$ cat src/rtl/temporal_min_n.sv
// temporal_min_n
//   N-input temporal minimum for race-logic datapaths. A free-running gamma
//   counter divides time into gamma cycles of GAMMA_CYCLE_WIDTH aclk cycles.
//   In each gamma cycle, every enabled channel is measured in one of two ways:
//   MODE 0 (EDGE) records the time of the first rising arrival, and
//   MODE 1 (PULSE) counts the cycles for which the channel is high.
//   At the end of the gamma cycle the block reports the minimum value and the
//   index of the winning channel. During the next gamma cycle it replays that
//   minimum as a waveform on y.
// Ports
//   aclk        clock
//   grst_n      synchronous active-low reset
//   a           temporally coded inputs, one bit per channel
//   en_mask     per-channel enable, sampled when g_cnt==0
//   gamma_start high while g_cnt==0
//   y           replayed minimum (EDGE: high from min_val to end; PULSE: high for min_val cycles)
//   min_valid   one-cycle pulse when min_val/min_idx/min_none update
//   min_val     minimum value; GAMMA_CYCLE_WIDTH means no event
//   min_idx     winning channel, lowest index on a tie
//   min_none    no enabled channel produced an event
module temporal_min_n #(
  parameter int N_INPUTS          = 4,
  parameter int GAMMA_CYCLE_WIDTH = 16,
  parameter int MODE              = 0,
  localparam int TW = $clog2(GAMMA_CYCLE_WIDTH + 1),
  localparam int IW = $clog2(N_INPUTS)
) (
  input  logic                aclk,
  input  logic                grst_n,
  input  logic [N_INPUTS-1:0] a,
  input  logic [N_INPUTS-1:0] en_mask,
  output logic                gamma_start,
  output logic                y,
  output logic                min_valid,
  output logic [TW-1:0]       min_val,
  output logic [IW-1:0]       min_idx,
  output logic                min_none
);

  localparam logic [TW-1:0] GCW  = TW'(GAMMA_CYCLE_WIDTH);
  localparam logic [TW-1:0] LAST = TW'(GAMMA_CYCLE_WIDTH - 1);

  logic [TW-1:0]       g_cnt_q, g_cnt_d;
  logic [N_INPUTS-1:0] mask_q, mask_d;
  logic [TW-1:0]       acc_q [N_INPUTS];
  logic [TW-1:0]       acc_d [N_INPUTS];
  logic [TW-1:0]       val_c [N_INPUTS];
  logic                has_result_q, has_result_d;
  logic                valid_q, valid_d;
  logic [TW-1:0]       min_val_q, min_val_d;
  logic [IW-1:0]       min_idx_q, min_idx_d;
  logic                none_q, none_d;
  logic                y_q, y_d;

  logic                first_s, last_s;
  logic [TW-1:0]       base;
  logic [TW-1:0]       best_val;
  logic [IW-1:0]       best_idx;

  always_comb begin
    first_s  = (g_cnt_q == '0);
    last_s   = (g_cnt_q == LAST);
    g_cnt_d  = last_s ? '0 : g_cnt_q + 1'b1;
    mask_d   = first_s ? en_mask : mask_q;
    base     = '0;
    best_val = GCW;
    best_idx = '0;

    // The sample at g_cnt==0 lands on a freshly initialised accumulator, so a
    // channel that is already high at k=0 gets t=0 (EDGE) or w=1 (PULSE).
    for (int i = 0; i < N_INPUTS; i++) begin
      if (MODE == 0) begin
        base     = first_s ? GCW : acc_q[i];
        acc_d[i] = (a[i] && (base == GCW)) ? g_cnt_q : base;
        val_c[i] = acc_d[i];
      end else begin
        base     = first_s ? '0 : acc_q[i];
        acc_d[i] = (a[i] && (base != GCW)) ? base + 1'b1 : base;
        val_c[i] = (acc_d[i] == '0) ? GCW : acc_d[i];
      end
    end

    // Strict less-than while scanning upward keeps the lowest index on a tie.
    for (int i = 0; i < N_INPUTS; i++) begin
      if (mask_d[i] && (val_c[i] < best_val)) begin
        best_val = val_c[i];
        best_idx = IW'(i);
      end
    end

    valid_d      = last_s;
    has_result_d = has_result_q | last_s;
    min_val_d    = last_s ? best_val : min_val_q;
    min_idx_d    = last_s ? best_idx : min_idx_q;
    none_d       = last_s ? (best_val == GCW) : none_q;

    // y is registered, so it is computed from the next counter value and the
    // next result. This way, y is valid in the cycle where g_cnt hits the threshold.
    if (MODE == 0) begin
      y_d = has_result_d && !none_d && (g_cnt_d >= min_val_d);
    end else begin
      y_d = has_result_d && !none_d && (g_cnt_d < min_val_d);
    end
  end

  always_ff @(posedge aclk) begin
    if (!grst_n) begin
      g_cnt_q      <= '0;
      mask_q       <= '0;
      for (int i = 0; i < N_INPUTS; i++) begin
        acc_q[i] <= (MODE == 0) ? GCW : '0;
      end
      has_result_q <= 1'b0;
      valid_q      <= 1'b0;
      min_val_q    <= '0;
      min_idx_q    <= '0;
      none_q       <= 1'b0;
      y_q          <= 1'b0;
    end else begin
      g_cnt_q      <= g_cnt_d;
      mask_q       <= mask_d;
      for (int i = 0; i < N_INPUTS; i++) begin
        acc_q[i] <= acc_d[i];
      end
      has_result_q <= has_result_d;
      valid_q      <= valid_d;
      min_val_q    <= min_val_d;
      min_idx_q    <= min_idx_d;
      none_q       <= none_d;
      y_q          <= y_d;
    end
  end

  assign gamma_start = first_s;
  assign y           = y_q;
  assign min_valid   = valid_q;
  assign min_val     = min_val_q;
  assign min_idx     = min_idx_q;
  assign min_none    = none_q;

endmodule

$ cat config.mk
export PLATFORM = asap7
export DESIGN_NAME = temporal_min_n
export DESIGN_NICKNAME = d
export VERILOG_FILES = /design/src/rtl/temporal_min_n.sv
export SDC_FILE = /design/constraint.sdc
export NUM_CORES = 1
export LEC_CHECK = 0
export ABC_AREA = 1
export BUFFER_PORTS_ARGS = -buffer_cell BUFx2_ASAP7_75t_R
export CAP_MARGIN = 20
export CORE_MARGIN = 1
export CORE_UTILIZATION = 31
export CORNER = WC
export DETAILED_ROUTE_END_ITERATION = 7
export SYNTH_ARGS = -nofsm -noshare
export SYNTH_HDL_FRONTEND = slang
export SYNTH_SLANG_ARGS = --single-unit
export TNS_END_PERCENT = 10
$ cat constraint.sdc
# times in ps, capacitances in fF
create_clock -name aclk -period 1060 [get_ports aclk]
set_input_delay 106 -clock aclk [delete_from_list [all_inputs] [get_ports aclk]]
set_output_delay 106 -clock aclk [all_outputs]
set_load 2 [all_outputs]
---- Word level (Yosys, flattened, before mapping) ----
Memories as Yosys holds them, arrays and structs flattened.
Cells that the tools add are included.
storage, ports and cells
  register bits after elaboration ......... 20
  memories ................................ 1
  word-level logic and storage cells ...... 63
  memory bits (writable) .................. 20
operators by class
  bitwise logic cells ..................... 5
  magnitude comparators ................... 5
  $add $sub $neg .......................... 1
  multiplexer cells ....................... 25
  equal/unequal tests ..................... 6
  reduce and logical (&&, ||, !) cells .... 12
memory list
  memory  depth  bits a word  rd ports  clocked after memory_dff  wr ports  line  source
  acc_q   4      5            4         0                         4         45    logic [TW-1:0] acc_q [N_INPUTS];
operators with widths
  kind                                                                    count
  5-bit two-way mux                                                       18
  5-bit equality test (second input constant)                             5
  5-bit < comparator                                                      3
  1-bit logical AND                                                       10
  5-bit by 1-bit adder with 5-bit output (second input constant)          1
  5-bit by 4-bit equality test with 1-bit output (second input constant)  1
  5-bit greater-or-equal comparator                                       1
  5-bit logical NOT                                                       1
  5-bit < comparator (second input constant)                              1
  1-bit OR                                                                5
  1-bit two-way mux                                                       4
  2-bit two-way mux                                                       2
  4-bit two-way mux                                                       1
  1-bit logical NOT                                                       1

---- Depth between registers and ports, before layout ----
Gate-level depths: netlist of the first run.
  depth after elaboration ................. 22
  depth in mapped cells ................... 33
  depth with buffers taken out ............ 31

---- Worst setup path before layout of the first run ----
Ideal clock, no wire load.
  path kind ............................... register to register
  start ................................... register g_cnt_q[0]
  end ..................................... register y_q (netlist: y)
  data required time ...................... 1030.0 ps
  path buffers ............................ 0
  cell stages (with the launch flop) ...... 28
  slack ................................... -53.3 ps
  arrival time ............................ 1083.3 ps
  period minus slack after synthesis ...... 1113.3 ps
  cells stage by stage .................... DFFHQNx1 -> NAND2x2 -> OAI21x1 -> NAND2x2 -> NOR3x1 -> OAI21x1 -> NOR2x2 -> AOI22x1 -> NOR2x1 -> OAI21x1 -> NAND2x1 -> AOI21x1 -> NOR2x2 -> INVx3 -> NOR2x1 -> OAI21x1 -> NAND2x2 -> NAND2x2 -> AOI21x1 -> NAND2x1 -> NOR2x1 -> OAI21x1 -> NAND2x1 -> NAND2x1 -> NAND2x1 -> OAI21x1 -> NOR3x1 -> NOR2x2
on the way
  cells in the longest elaborated chain, start to end .. 22
  elaborated cells between the ends (all ways) .. 41
  those cells by class .................... add/sub: 1; order compare: 5; eq/ne: 6; mux: 16; bitwise: 1; reduce/logical: 12
ends and longest elaborated chain
  element                                                                      line  source
  start, declared                                                              43    logic [TW-1:0] g_cnt_q, g_cnt_d;
  start signal, assigned                                                       120   g_cnt_q <= g_cnt_d;
  parallel branches: the longest is 21 deep, another holds 5-bit < comparator  -
  1-bit logical AND (*)                                                        100   y_d = has_result_d && !none_d && (g_cnt_d >= min_val_d);
  end signal, assigned                                                         130   y_q <= y_d;
  end, declared                                                                53    logic y_q, y_d;
Mark *: on every way between the ends.
A chain may end at the register's enable or synchronous reset.

---- Worst setup path after layout of the first run ----
  start ................................... register g_cnt_q[4]
  end ..................................... register y_q (netlist: y)
The elaborated chain is that of the path after synthesis.

==> metrics.md, run 1 <==
| Metric | Value |
|---|---|
| Status | completed |
| First-pass GRT wire length | 1.457 mm |
| Syn Inst Count | about 400 |
| Critical-path top delay cell | DFFHQNx1 |
| GP Congestion | about 0.56 |
| GRT overflow | 0 |
| Die Wd | approximately 14 um |
| XOR/XNOR Fraction of Synth Area | 0.007117 |
| Simple-gate share of the synthesized area | 0.3892 |
| Hold Path Class | flip-flop to flip-flop |
| Synth cell types | 26 |
| Fmax | approximately 0.94 GHz |
| Row cnt | 44 |
| Share of layout cells above drive strength 1 | 0.3458 |
| Reg clk slew, reported paths | about 37 ps |
| Crit path max-delay family | compound AO/OA/AOI/OAI gates |
| FF+latch count, synth | 40 |
| Top-level port count | 21 |
| CP required | around 1100 ps |
| Final setup viols | 0 |
| Total GRT Usage | 0.05855 |
| CP Buf/Inv Count | 6 |
| Worst skew pair latency | ~82 ps |
| Largest net degree at the start of global routing | 22 |
| Fin util | 0.3863 |
| Clk sinks | 40 |
| DR pass1 iterations | 3 |
| Wirelength per Cell | between 1.5 and 2 um |
| Layout area overhead | 22.06% |
| Critical Path Sink Type | flip-flop |
| Mapped cell area | about 45 um2 |
| Inserted Clock Buffers | 5 |
| Power per standard cell area | 1898 mW/mm2 |
| IO buf count | 20 |
| Largest family of logic cells by synthesized area | simple AND/OR/NAND/NOR gates |
| Final period utilization | 0.9994 |
| Fin. Hold Viols | 0 |
| Critical path class | flip-flop to flip-flop |
| Worst path most repeated cell | AOI21x1 |
| Synth Net Count | roughly 410 |
| Critical path startpoint category | flip-flop |
| Crit path arrival time | between 1000 and 1500 ps |
| Sequential-to-total area share from yosys stat | 0.2588 |
| # DRC | 0 |
| Routed vias/inst | 5.760 |
| Core Box Area | between 100 and 150 um2 |
| # fillers | around 700 |
| RSZ-0062 raised after global routing | yes |
| Leakage Power | roughly 0.74 uW |
| Vias in the first global route | ~3100 |
| Hpwl dp | 708.1 um |
| Post-route minimum period | between 1000 and 1500 ps |
| Die H | 14.06 um |
| Peak supply drop | about 570 uV |
| Syn_area_per_cell | 0.1121 um2 |
| DR WL M4 | 42 um |
| Clock root buffer | BUFx4 |
| Routed WL | 899 um |
| N_diodes | 0 |
| MaxCap Viol Count | 0 |
| Post-synthesis compound-gate area fraction | 0.2456 |
| Relative slew slack | 0.4839 |
| Post-synthesis adder-cell area fraction | 0 |
| CTS tree | done |
| M2 wire length | 392 um |
| M3 routed WL | between 400 and 500 um |
| Via count | roughly 3300 |
| Post-Place Setup Slack | -25.35 ps |
| Fin worst setup slack | about 0.62 ps |
| Fin nets | around 490 |
| Post-DRT Antenna Nets | 0 |
| CP Max Fanout | 8 |
| Starting Density | 0.3164 |
| Area of the die | between 150 and 200 um2 |
| Actual slew at the worst max-slew pin | roughly 170 ps |
| Clock Path Buffers | 2 |
| H-tree depth | 2 |
| Final Max Tran Viols | 0 |
| Synth warn | 1 |
| Iteration-0 DRC Markers | 19 |
| Peak per-stage delay on the critical path | 105 ps |
| Clk_skew | 5.552 ps |
[worst register-to-register path, delay by kind of cell (launching register included)]
family          cells  stage delay (ps)
buf+inv             6              212
flops               1              105
simple gates       14              338
compound gates     12              389
[cells in the mapped netlist]
cell type | n | area share
AOI221x1 | 2 | 0.0091
XOR2x2 | 2 | 0.0071
BUFx8 | 1 | 0.0039
DFFHQNx1 | 40 | 0.26
NOR2x1 | 55 | 0.11
OAI21x1 | 22 | 0.057
BUFx2 | 7 | 0.011
BUFx6f | 2 | 0.0065
AND2x2 | 39 | 0.076
INVx1 | 65 | 0.063
OR3x1 | 1 | 0.0019
AOI22x1 | 3 | 0.0097
NOR2x2 | 8 | 0.026
OA21x2 | 3 | 0.0068
OR4x1 | 2 | 0.0045
NOR3x1 | 6 | 0.021
INVx3 | 5 | 0.0081
AOI21x1 | 43 | 0.11
NAND3x1 | 5 | 0.018
INVx2 | 5 | 0.0065
NAND2x1 | 50 | 0.097
AO21x1 | 20 | 0.039
NAND2x2 | 8 | 0.026
AND3x1 | 3 | 0.0058
NAND3x2 | 1 | 0.0065
OAI22x1 | 4 | 0.013
[registers in the layout (all words and copies together), names as in the netlist]
name	cells
mask_q	4
has_result_q	1
min_valid	1
min_none	1
acc_q	20
g_cnt_q	5
min_val	5
y	1
min_idx	2
[power by group]
group	switching, uW	total, uW	leakage [uW]	internal (uW)
registers	0.613	37.6	0.106	36.9
clock network	11.6	25.8	0.0186	14.2
logic	24.7	41.0	0.617	15.7
[worst paths after layout]
kind	depth (start not counted)	to	slack [ps]	start
max	32	y	0.6	g_cnt_q[4]
min	1	has_result_q	75	has_result_q
max reg2reg	32	y	0.6	g_cnt_q[4]
min reg2reg	1	has_result_q	75	has_result_q
[logic make-up (layout without fill, tap and decap cells)]
logic type | Yosys count | in the layout
AOI/OAI and AO/OA | 97 | 97
xor gates and xnor gates | 2 | 2
and+or+nand+nor | 178 | 178
buffers and inverters | 85 | 166
DFF | 40 | 40
[routing by layer]
| metal | up-vias | global-route usage | part of all wire |
|---|---|---|---|
| M3 | 94 | 0.1199 | 0.50 |
| M2 | 1770 | 0.1360 | 0.44 |
| M5 | 0 | 0.01309 | 0.017 |
| M6 | 0 | 0 | 0 |
| M7 | - | 0 | 0 |
| M4 | 18 | 0.01416 | 0.047 |
| M1 | 1407 | - | - |
[metrics by stage]
| step | TNS [ps] | hold slack (ps) | instance area, um2 | total power (uW) | std cells |
|---|---|---|---|---|---|
| floorplan | -56.67 | 72.14 | 45.07 | 70.03 | 402 |
| global placement | -14.12 | 74.44 | 51.34 | 76.23 | 540 |
| detailed placement | -25.35 | 76.68 | 51.34 | 76.40 | 540 |
| CTS | 0 | 76.38 | 53.89 | 103.3 | 561 |
| global route | -65.61 | 77.56 | 55.01 | 108.0 | 571 |
| finish | 0 | 75.39 | 55.01 | 104.4 | 571 |
[cell type report]
type                    instances  area (um2)  area share
well taps                      88       2.566     0.04665
repair buffers                 83       7.071      0.1285
inverters                      75       3.499     0.06361
flip-flops and latches         40       11.66      0.2120
clock buffers                   8       1.035     0.01882
multi-input cells             277       29.17      0.5303
[what timing repair did]
item	CTS	global route
pin swaps	11	33
gates resized for setup	4	7
gates cloned	0	0
hold buffers	0	0
setup buffers	13	10
endpoints found under the setup margin	1	1
[placed cells by master, fill, tap and decap left out, drive strengths merged, types with 20 or more instances in the layout]
master  Yosys  routed
AO21       20      20
AOI21      43      43
INV        75      75
NAND2      58      58
AND2       39      39
BUF        10      91
DFFHQN     40      40
NOR2       63      63
OAI21      22      22
Note: power is estimated with default switching activity, not from simulation.
==> run 2, diff against run 1 <==
PLACE_DENSITY = 0.51   (was not set)
==> run 2 against run 1 <==
  * Power is 5.3% lower
  * Core utilization is 0.72 points lower
  * Worst hold slack better by 0.28 ps
  * Fmax is 1.1% higher
  * Critical path depth is 2 lower
  * Global-route usage is 0.094 points higher
  * Non-clock buffer count is 5 lower
  * Routed wire length is 2.3% higher
  * Combinational power is 1% lower
  * Register-to-register slack better by 12 ps
  * Flip-flop and latch count stayed put
==> metrics.md, run 2 (synthesis gave the netlist of run 1 again) <==
| Metric | Value |
|---|---|
| Clk sinks | 40 |
| Clk_skew | 4.045 ps |
| Dpl cell area | a little over 50 um2 |
| Hold Path Class | flip-flop to flip-flop |
| Routed vias/inst | about 5.7 |
| Fmax | about 0.95 GHz |
| Iteration-0 DRC Markers | 44 |
| Total GRT Usage | 0.05950 |
| Critical-path top delay cell | DFFHQNx1 |
| DR pass1 iterations | 3 |
| M4 usage | 0.01659 |
| Actual slew at the worst max-slew pin | between 150 and 200 ps |
| GR Util M2 | 0.1408 |
| CP required | approximately 1100 ps |
| IO buf count | 20 |
| Post-route minimum period | about 1000 ps |
| Clock Path Buffers | 2 |
| Via count | about 3200 |
| CTS tree | done |
| Clock root buffer | BUFx4 |
| # fillers | 751 |
| Top Usage Layer GRT | M2 |
| Layout area overhead | 19.80% |
| Vias in the first global route | between 3000 and 4000 |
| Critical path class | flip-flop to flip-flop |
| N_diodes | 0 |
| H-tree depth | 2 |
| Inserted Clock Buffers | 5 |
| Fin. Hold Viols | 0 |
| MaxCap Viol Count | 0 |
| Final period utilization | 0.9883 |
| Starting Density | 0.3164 |
| Die Wd | about 14 um |
| Routed WL | approximately 920 um |
| Design area | 53.99 um2 |
| Fin util | 0.3791 |
| Commonest non-fill, non-tap cell in the layout | INVx1 |
| Top-level port count | 21 |
| Final setup viols | 0 |
| Area of the die | 197.6 um2 |
| Core Box Area | 142.4 um2 |
| Hold_buf cts | 0 |
| M3 usage | 0.1207 |
| Largest Register | acc_q |
| Post-DRT Antenna Nets | 0 |
| Fin nets | around 490 |
| Peak supply drop | between 500 and 600 uV |
| # DRC | 0 |
| Critical path startpoint category | flip-flop |
| Critical Path Sink Type | flip-flop |
| Worst skew pair latency | between 80 and 90 ps |
| Largest net degree at the start of global routing | 21 |
| Peak per-stage delay on the critical path | roughly 91 ps |
| Reg clk slew, reported paths | 35 ps |
| RSZ-0062 raised after global routing | yes |
| Total Power | roughly 99 uW |
| Hpwl dp | about 730 um |
| Relative slew slack | 0.4753 |
| GP Congestion | ~0.54 |
| Row cnt | 44 |
| Final Max Tran Viols | 0 |
| Max reg flops | 20 |
| Most frequent cells in the layout | INVx1, BUFx2, NOR2x1, NAND2x1, AOI21x1 |
| First-pass GRT wire length | 1.477 mm |
| GRT overflow | 0 |
| Crit path arrival time | approximately 1100 ps |
| CP Max Fanout | 5 |
| Leakage Power | approximately 0.71 uW |
| Share of layout cells above drive strength 1 | 0.3431 |
| Setup TNS Final | 0 ps |
| Power per standard cell area | ~1800 mW/mm2 |
| Die H | about 14 um |
| Wirelength per Cell | between 1.5 and 2 um |
| Status | completed |
-- run 2: cell types whose count changed in the layout (fill, tap and decap cells not counted) --
cell,previous run,this run
INVx2,5,6
BUFx3,5,13
INVx1,65,64
NAND2x1,47,46
BUFx6f,13,5
BUFx10,2,0
NAND2x2,11,12
BUFx2,65,62
-- run 2: final cells by class --
type / count / area (um2) / area share
Tap cell: 88 / 2.566 / 0.04753
Timing Repair Buffer: 78 / 6.240 / 0.1156
Inverter: 75 / 3.514 / 0.06508
Multi-Input combinational cell: 277 / 29.23 / 0.5415
Clock buffer: 8 / 0.7727 / 0.01431
Sequential cell: 40 / 11.66 / 0.2160
-- run 2: per-layer routing --
metal / vias to the layer above / wire (um)
M6: 0 / 0
M1: 1397 / -
M2: 1720 / 407
M3: 103 / 452
M4: 15 / 48
M5: 0 / 12
M7: - / 0
-- run 2: per-stage QoR --
step	worst slack (ps)	std cells	hold slack (ps)
floorplan	-49.19	402	72.14
detailed placement	-16.15	539	76.25
global placement	-11.21	539	74.44
CTS	2.294	556	75.67
global route	-40.02	566	79.91
finish	12.42	566	75.66
-- run 2: repair_timing --
item | 4_1_cts | 5_1_grt
pin swaps | 16 | 29
resized for setup | 11 | 5
setup endpoints to repair | 1 | 1
setup buffers | 9 | 9
cloned | 0 | 1
-- run 2: worst max-delay path, delay by kind of cell (launching register included) --
kind / cells / cell delay (ps)
compound gates: 11 / 382
buf+inv: 5 / 208
flops: 1 / 91
simple gates: 14 / 342
-- run 2: final timing paths --
path                     start      endpoint  slack, ps  cells past startpoint
hold / removal    has_result_q  has_result_q         76                      1
setup reg to reg    g_cnt_q[4]             y         12                     30
hold reg to reg   has_result_q  has_result_q         76                      1
setup / recovery    g_cnt_q[4]             y         12                     30
-- run 2: where the power goes --
| group | leakage [uW] | internal (uW) | switching [uW] |
|---|---|---|---|
| Sequential | 0.106 | 36.9 | 0.618 |
| Clock | 0.0120 | 9.44 | 11.4 |
| Combinational | 0.596 | 15.2 | 24.7 |
==> run 3, diff against run 2 <==
ABC_AREA = 0   (was 1)
==> run 3 against run 2 <==
  * Clock power is 6% higher
  * Synthesized area down 10%
  * Global-route usage rose by 0.40 points
  * Worst hold slack got worse by 0.83 ps
  * Combinational power shrank 9.9%
  * Flip-flop and latch count unchanged
  * Critical endpoint unchanged
  * Highest routed layer unchanged
==> metrics.md, run 3 <==
| Metric | Value |
|---|---|
| Status | completed |
| CTS tree | done |
| CP required | about 1100 ps |
| Clk_skew | around 5.9 ps |
| Wirelength per Cell | 2.049 um |
| Clock root buffer | BUFx4 |
| Area occupied by multi-input gates | around 25 um2 |
| Most frequent cells in the layout | BUFx2, DFFHQNx1, INVx1, AND2x2, AO21x1 |
| Die Wd | between 10 and 15 um |
| Yosys top cell area share | 0.2888 |
| First-pass GRT wire length | 1.443 mm |
| Hpwl dp | roughly 700 um |
| Clk sinks | 40 |
| Synth Flop Type | DFFHQNx1 |
| Async set or reset register ratio after synthesis | 0 |
| Leakage Power | about 0.59 uW |
| # fillers | 659 |
| Mapped cell area | around 40 um2 |
| Share of layout cells above drive strength 1 | 0.4054 |
| Starting Density | 0.3217 |
| Internal | about 64 uW |
| Crit path arrival time | 1118 ps |
| Iteration-0 DRC Markers | 51 |
| Reg clk slew, reported paths | about 38 ps |
| Reg area | about 12 um2 |
| Clock Path Buffers | 2 |
| # DRC | 0 |
| R2R Setup Slk | around 22 ps |
| Clock power frac | 0.229 |
| Largest net degree at the start of global routing | 27 |
| GRT overflow | 0 |
| Reg power frac | 0.394 |
| Synth Net Count | between 300 and 400 |
| Inserted Clock Buffers | 5 |
| Row cnt | between 40 and 50 |
| Fin nets | 380 |
| Sw power | about 32 uW |
| Syn Inst Count | approximately 330 |
| Count leader, synth | DFFHQNx1 |
| Largest Register | acc_q |
| Routed vias/inst | 7.086 |
| Combinational Power Share | 0.377 |
| Top-level port count | 21 |
| Top post-synthesis cells by count | DFFHQNx1, INVx1, AND2x2 |
| Dpl cell area | approximately 45 um2 |
| Layout Cells excl Fill | between 400 and 500 |
| Via count | between 3000 and 4000 |
| Synth area leader | DFFHQNx1 |
| FF+latch count, synth | 40 |
| Commonest non-fill, non-tap cell in the layout | BUFx2 |
| Hold_buf cts | 0 |
| Area of the die | roughly 180 um2 |
| M3 routed WL | between 400 and 500 um |
| Placed cells | 437 |
| Routed WL | 926 um |
| Core Box Area | approximately 130 um2 |
| Final period utilization | 0.9793 |
| Sequential-to-total area share from yosys stat | 0.2888 |
| Final setup viols | 0 |
| Die H | approximately 13 um |
| Switching share of power | 0.3361 |
| Fmax | approximately 0.96 GHz |
| Critical path startpoint category | flip-flop |
| Post-route minimum period | roughly 1000 ps |
| Relative slew slack | 0.5056 |
| Worst skew pair latency | slightly above 80 ps |
| Synth cell types | 41 |
| Vias in the first global route | approximately 2900 |
| GP Congestion | roughly 0.54 |
| Layout area overhead | 14.80% |
| CP Max Fanout | 12 |
| Fin worst setup slack | 21.90 ps |
| H-tree depth | 2 |
| M2 wire length | approximately 400 um |
| Syn_area_per_cell | roughly 0.12 um2 |
| Hold Path Class | flip-flop to flip-flop |
| Critical path class | flip-flop to flip-flop |
| Fin. Hold Viols | 0 |
| Post-DRT Antenna Nets | 0 |
| Design area | roughly 46 um2 |
| Main area contributors after synthesis | DFFHQNx1, AND2x2, OA211x2 |
| N_diodes | 0 |
| Power per standard cell area | approximately 2100 mW/mm2 |
| DR WL M4 | between 60 and 70 um |
| Total GRT Usage | 0.06346 |
| Max reg flops | 20 |
| Final Max Tran Viols | 0 |
| IO buf count | 20 |
| Setup TNS Final | 0 ps |
| Post-Place Setup Slack | ~9.4 ps |
| MaxCap Viol Count | 0 |
| Actual slew at the worst max-slew pin | 158.2 ps |
| Critical Path Sink Type | flip-flop |
| Synth warn | 1 |
| Peak supply drop | around 440 uV |
| DR pass1 iterations | 4 |
run 3: cell types whose count changed after synthesis, moves of 9 or more:
cell,previous run,this run
AO221x1,0,10
AO32x1,0,10
AOI211x1,0,9
AOI21x1,43,9
INVx1,65,36
NAND2x1,50,19
NOR2x1,55,18
OA211x2,0,16
OAI21x1,22,8
run 3: power groups by stage:
stage	Combinational, uW	Clock, uW	Sequential, uW
6_report	36.4	22.1	38.1
3_5_place_dp	35.0	0	39.5
3_3_place_gp	35.1	0	39.5
4_1_cts	35.2	22.5	38.1
2_1_floorplan	29.7	0	39.4
5_1_grt	38.1	23.6	38.1
run 3: worst max-delay path, stage by stage, from the launching register on:
cell and delay, ps:
DFFHQNx1 92, BUFx6f 41, AND2x2 33, AO32x1 60, AO32x1 65, BUFx3 37
OR2x2 35, AND5x2 47, AO21x2 50, AO21x1 46, OA211x2 53, AO221x1 48
BUFx6f 36, AND4x1 30, OR4x1 63, AO21x1 55, AO221x1 58, AO221x1 45
OA211x2 56, AO21x1 34, AO32x1 44
run 3: final timing paths:
check                           cells past startpoint            to    startpoint
worst max-delay path                               20             y    g_cnt_q[2]
worst min-delay path                                1  has_result_q  has_result_q
worst max register to register                     20             y    g_cnt_q[2]
worst min register to register                      1  has_result_q  has_result_q
run 3: cells by family (layout without fill, tap and decap cells):
kind of cell	after synthesis	count (layout)	share of synthesized area
xor+xnor	1	1	0.003971
fa+ha+maj	3	3	0.009747
simple gates	105	105	0.2466
compound gates	119	119	0.3668
buf+inv	57	102	0.08412
flops	40	40	0.2888
run 3: cell type report:
class | instances | area share
sequential | 40 | 0.2516
clock buffer | 7 | 0.01698
inverter | 37 | 0.03585
tap | 82 | 0.05157
multi-input combinational | 228 | 0.5465
timing repair buffer | 58 | 0.09748
run 3: stage by stage:
stage | total power [uW] | hold slack, ps | util
final | 96.63 | 74.83 | 0.3693
after global placement | 74.66 | 76.21 | 0.3575
after global routing | 99.82 | 77.13 | 0.3693
after floorplan | 69.10 | 73.00 | -
after CTS | 95.79 | 75.49 | 0.3638
after detailed placement | 74.55 | 75.30 | 0.3575
run 3: metal layers:
metal	up-vias	global-route usage	share of wire
M5	0	0.01537	0.021
M1	1263	-	-
M3	143	0.1247	0.48
M7	-	0	0
M2	1777	0.1492	0.43
M6	0	0	0
M4	20	0.01984	0.070
run 3: what timing repair did:
action | CTS | global route
endpoints found under the setup margin | 0 | 1
setup buffers | 0 | 8
resized for setup | 0 | 6
